===== src/rtl/parallel_adder_4bit_if.sv =====
// Operand/result bundle for the 4-bit adder: A/B driven in, S/Cout registered out.
// No handshake; the consumer samples S/Cout one cycle after driving A/B.
interface parallel_adder_4bit_if;
  logic [3:0] A;
  logic [3:0] B;
  logic [3:0] S;
  logic       Cout;

  modport master (output A, output B, input S, input Cout);
  modport slave  (input A, input B, output S, output Cout);
endinterface


===== src/rtl/parallel_adder_4bit.sv =====
// Unsigned 4-bit ripple-carry adder with registered {Cout,S}.
// Latency: one cycle, with one add accepted every cycle.
// Backpressure: none; the result register loads on every clock.
module parallel_adder_4bit (
  input  logic                  clk,
  input  logic                  rst_n,
  parallel_adder_4bit_if.slave  bus
);

  logic [4:0] c;
  logic [3:0] p;
  logic [3:0] g;
  logic [3:0] t;
  logic [3:0] s;

  assign c[0] = 1'b0;

  // Each stage: two half-adders (p/g, then s/t) merged by an OR on the carries.
  for (genvar i = 0; i < 4; i++) begin : fa
    assign p[i]   = bus.A[i] ^ bus.B[i];
    assign g[i]   = bus.A[i] & bus.B[i];
    assign s[i]   = p[i] ^ c[i];
    assign t[i]   = p[i] & c[i];
    assign c[i+1] = g[i] | t[i];
  end

  always_ff @(posedge clk or negedge rst_n) begin
    if (!rst_n) begin
      bus.S    <= 4'b0000;
      bus.Cout <= 1'b0;
    end else begin
      bus.S    <= s;
      bus.Cout <= c[4];
    end
  end

endmodule


===== src/flat_wrapper.sv =====
// flat-port wrapper written by rule: the top's interface ports become plain ports
module parallel_adder_4bit_flat 
  (clk, rst_n, bus_A, bus_B, bus_S, bus_Cout);
  parallel_adder_4bit_if bus_i ();
  input  logic clk;
  input  logic rst_n;
  input wire logic [$bits(bus_i.A)-1:0] bus_A;
  input wire logic [$bits(bus_i.B)-1:0] bus_B;
  output wire logic [$bits(bus_i.S)-1:0] bus_S;
  output wire logic [$bits(bus_i.Cout)-1:0] bus_Cout;
  assign bus_i.A = bus_A;
  assign bus_i.B = bus_B;
  assign bus_S = bus_i.S;
  assign bus_Cout = bus_i.Cout;
  parallel_adder_4bit u_core (.clk(clk), .rst_n(rst_n), .bus(bus_i));
endmodule

===== config.mk =====
export PLATFORM = ihp-sg13g2
export DESIGN_NAME = parallel_adder_4bit_flat
export DESIGN_NICKNAME = d
export VERILOG_FILES = /design/src/rtl/parallel_adder_4bit_if.sv /design/src/rtl/parallel_adder_4bit.sv /design/src/flat_wrapper.sv
export SDC_FILE = /design/constraint.sdc
export NUM_CORES = 1
export LEC_CHECK = 0
export ABC_AREA = 1
export BUFFER_PORTS_ARGS = -buffer_cell sg13g2_buf_2
export CAP_MARGIN = 10
export CELL_PAD_IN_SITES_DETAIL_PLACEMENT = 1
export CELL_PAD_IN_SITES_GLOBAL_PLACEMENT = 2
export CORE_AREA = 18 18 81 84
export CTS_CLUSTER_SIZE = 7
export DETAILED_ROUTE_END_ITERATION = 16
export DIE_AREA = 0 0 99 102
export PLACE_DENSITY = 0.4
export SLEW_MARGIN = 20
export SYNTH_ARGS = -nofsm -noshare
export SYNTH_HDL_FRONTEND = slang
export SYNTH_SLANG_ARGS = --single-unit

===== constraint.sdc =====
create_clock -name clk -period 0.8 [get_ports clk]
set_input_delay 0.04 -clock clk [delete_from_list [all_inputs] [get_ports clk]]
set_output_delay 0.04 -clock clk [all_outputs]
set_load 0.02 [all_outputs]

* Word level (Yosys, flattened, before mapping)
Index checks and enable logic that the tools add are counted.
Word-level totals: output and inout port bits 5, flip-flop bits (word level) 5, logic and storage cells 19, bits of input ports 10
Operators by class: bitwise gates (word level) 17
Operator list (number):
- 1-bit bitwise AND | 7
- 1-bit bitwise XOR | 7
- 1-bit bitwise OR | 3

* Longest topological paths before layout
depth in word-level cells 7, mapped depth 6, depth with buffers taken out 6

* Least setup slack after synthesis
No wires, ideal clock.
path kind input to register, start input bus_B[0], end register u_core.bus.S[3] (netlist name), required time 0.682 ns, setup time 0.118 ns, arrival time 0.413 ns, path slack 0.270 ns, buffers on the path 0, cell stages on the path 6, path through nand2_2 -> o21ai_1 -> nand2_2 -> nand2_2 -> nand2_1 -> nand2_1
On the way: longest elaborated chain between the ends 6
Ends and longest elaborated chain:
- from (decl) | line flat_wrapper.sv:8 | input wire logic [$bits(bus_i.B)-1:0] bus_B;
- 1-bit bitwise AND | line parallel_adder_4bit.sv:21 | assign g[i] = bus.A[i] & bus.B[i];
- 1-bit bitwise AND | line parallel_adder_4bit.sv:23 | assign t[i] = p[i] & c[i];
- 1-bit bitwise OR | line parallel_adder_4bit.sv:24 | assign c[i+1] = g[i] | t[i];
- 1-bit bitwise AND | line parallel_adder_4bit.sv:23
- 1-bit bitwise OR | line parallel_adder_4bit.sv:24
- 1-bit bitwise XOR | line parallel_adder_4bit.sv:22 | assign s[i] = p[i] ^ c[i];
- named net u_core.s[3] | line parallel_adder_4bit.sv:14 | logic [3:0] s;
The timed path passes the listed nets, and every way through them passes these cells.

* Final worst setup path
start input bus_B[0], end register u_core.bus.Cout (netlist name)
On the way: longest elaborated chain between the ends 7
Ends and longest elaborated chain:
- 1-bit bitwise AND | line parallel_adder_4bit.sv:21
- 1-bit bitwise AND | line parallel_adder_4bit.sv:23
- 1-bit bitwise OR | line parallel_adder_4bit.sv:24
- 1-bit bitwise AND | line parallel_adder_4bit.sv:23
- 1-bit bitwise OR | line parallel_adder_4bit.sv:24
- 1-bit bitwise AND | line parallel_adder_4bit.sv:23
- 1-bit bitwise OR | line parallel_adder_4bit.sv:24
- named net u_core.c[4] | line parallel_adder_4bit.sv:10 | logic [4:0] c;
The timed path passes the listed nets, and every way through them passes these cells.

==> impl_metrics.py <==
metrics = {
    "cts": {
        "clockBufferDepth": 2,
        "cts_max_level": 1,
        "cts.clk_slew.worst_paths_ns": 0.04,
        "post-cts-setup-buffers": 0,
        "hold_buffers": 0,
        "cts_num_sinks": 5,
        "cts_made_buffers": 3,
        "post_cts_resized": 0,
        "root_buffer": "buf_2",
        "tritoncts": "done",
    },
    "placement": {
        "dp_hpwl_um": 751,
        "port_buffers": 14,
        "gp_congestion": 0.471,
        "placed_cells": 39,
    },
    "route": {
        "drc": 0,
        "vias_per_cell": 4.70,
        "wl_metal4_um": 0,
        "metal3_wirelength_um": 482,
        "routedWlPerCell_um": 19.9,
        "first_pass_iters": 3,
        "drt_iter0_drc": 5,
        "wl_metal2_um": 372,
        "vias": 202,
        "postRouteAntennaNets": 0,
        "wirelength_um": 854,
    },
    "logic_synthesis": {
        "ys_seq_elements": 5,
        "yosysTopAreaCellShare_pct": 55.1,
        "netlist_area_sq_um": 445,
        "synth_simple_gate_area_share_pct": 25.3,
        "yosys-top-cells-area": "dfrbpq_1, xor2_1, nand2_1",
        "yosysMostFrequentCell": "nand2_1",
        "synth.avg_cell_area_sq_um": 17.8,
        "muxShareOfSynthArea_pct": 0,
        "synth-compound-area-share_pct": 2.04,
        "yosys-top-cells-count": "nand2_1, dfrbpq_1, xor2_1",
        "yosysTopAreaCell": "dfrbpq_1",
        "ys.flop_type": "dfrbpq_1",
        "syn-num-nets": 35,
        "seq_area_frac_synth_pct": 55.1,
        "synth.distinct_cells": 10,
        "synth_comb_area_leader": "simple AND/OR/NAND/NOR gates",
        "synthCells": 25,
        "synth_xor_area_share_pct": 16.3,
        "ys_warn_count": 1,
    },
    "setup_path": {
        "start_kind": "input port",
        "crit_path_frequent_cell": "nand2_2",
        "critPathBufInv": 1,
        "cpLargestDelayFamily": "simple AND/OR/NAND/NOR gates",
        "crit_chain": "buf_2, nand2_2, o21ai_1, nand2_2, nand2_2, nand2_1, nand2_1",
        "crit_arrival_ns": 0.54,
        "crit_fanout": 2,
        "cp.required_ns": 0.82,
        "critPathMaxStageDelay_ns": 0.16,
        "critPathKind": "in -> reg",
        "slowest_stage": "o21ai_1",
        "worst_setup_path_end_kind": "flip-flop",
    },
    "finish": {
        "drive_gt1_share_pct": 48.8,
        "final-instance-count-excl-fill": 43,
        "layout.nets": 54,
        "postLayoutCoreUtil_pct": 15.1,
        "area_growth_pct": 35.9,
        "diodes": 0,
    },
    "status": {
        "status": "complete, no violations",
    },
    "sta": {
        "finalCritPeriodShare_pct": 64.5,
        "holdWs_ns": 0.0549,
        "drv_slew": 0,
        "hold_viol_final": 0,
        "tightest_slew_ns": 0.158,
        "finalSetupTns_ns": 0,
        "timing.fmax_mhz": 1940,
        "slew_headroom_pct": 93.7,
        "drv_fanout": 0,
        "post-route-min-period_ns": 0.516,
        "rsz0062_at_grt": "false",
        "finalSetupViolCount": 0,
    },
    "global_route": {
        "grt_max_degree": 6,
        "overflow": 0,
        "grt_pass1_wl_um": 1400,
        "antenna_found_initial": 0,
        "first_global_vias": 265,
        "track_usage_pct": 1.37,
    },
    "die": {
        "die_area_sq_um": 10100,
        "die_width_um": 99,
        "io_pins": 15,
        "design.core.area_sq_um": 4010,
        "rows": 17,
        "start_util_pct": 11.1,
        "die-height_um": 102,
        "taps": 0,
    },
    "power_and_ir_drop": {
        "ir_drop_v": 0.000562,
        "power_density_nw_per_um2": 1020,
        "p_leak_nw": 210,
    },
    "run": {
        "cap_violations": 0,
    },
    "worst_hold_path": {
        "min_path_type": "in -> reg",
    },
}
-- through the flow --
stage	instance area, sq um	setup slack (ns)	power [mW]
finish	604	0.284	0.619
global route	604	0.209	0.655
CTS	604	0.269	0.625
detailed placement	572	0.124	0.489
global placement	572	0.131	0.489
floorplan	445	0.270	0.435
-- cell type report --
type	instances	area [sq um]
Multi-Input combinational cell	19	194
Fill cell	320	3410
Clock buffer	3	27.2
Timing Repair Buffer	14	127
Inverter	1	5.44
Sequential cell	5	245
Clock inverter	1	5.44
-- final timing paths --
kind	startpoint	endpoint	slack, ns	cells after the start
max	bus_B[0]	u_core.bus.Cout	0.28	7
min	bus_B[0]	u_core.bus.S[0]	0.05	2
max in group asynchronous	rst_n	u_core.bus.Cout	0.67	1
min in group asynchronous	rst_n	u_core.bus.S[1]	0.10	1
-- cell usage in the layout (no fill, tap or decap), drive strengths merged --
master	count
nor2	1
xor2	4
buf	17
xnor2	1
nand2	10
o21ai	1
nand3	1
inv	2
dfrbpq	5
nor2b	1
-- kinds of logic after synthesis --
kind of cell              count (synthesis)
AOI/OAI and AO/OA                         1
xor gates and xnor gates                  5
buffers and inverters                     1
DFF                                       5
and+or+nand+nor                          13
-- where the power goes --
part | switching, mW | total, mW | internal (mW)
clock | 0.0600 | 0.137 | 0.0771
sequential | 0.00387 | 0.376 | 0.372
combinational | 0.0582 | 0.106 | 0.0475
total | 0.122 | 0.619 | 0.497
-- routing by layer --
layer | share of wire (%) | track usage, %
Metal5 | 0 | 0
Metal4 | 0 | 0
Metal3 | 56 | 2.75
Metal2 | 44 | 2.68
-- registers in the layout, indices dropped and copies added, names as in the netlist --
register         count
u_core.bus.S         4
u_core.bus.Cout      1
Note: power is estimated with default switching activity, not from simulation.
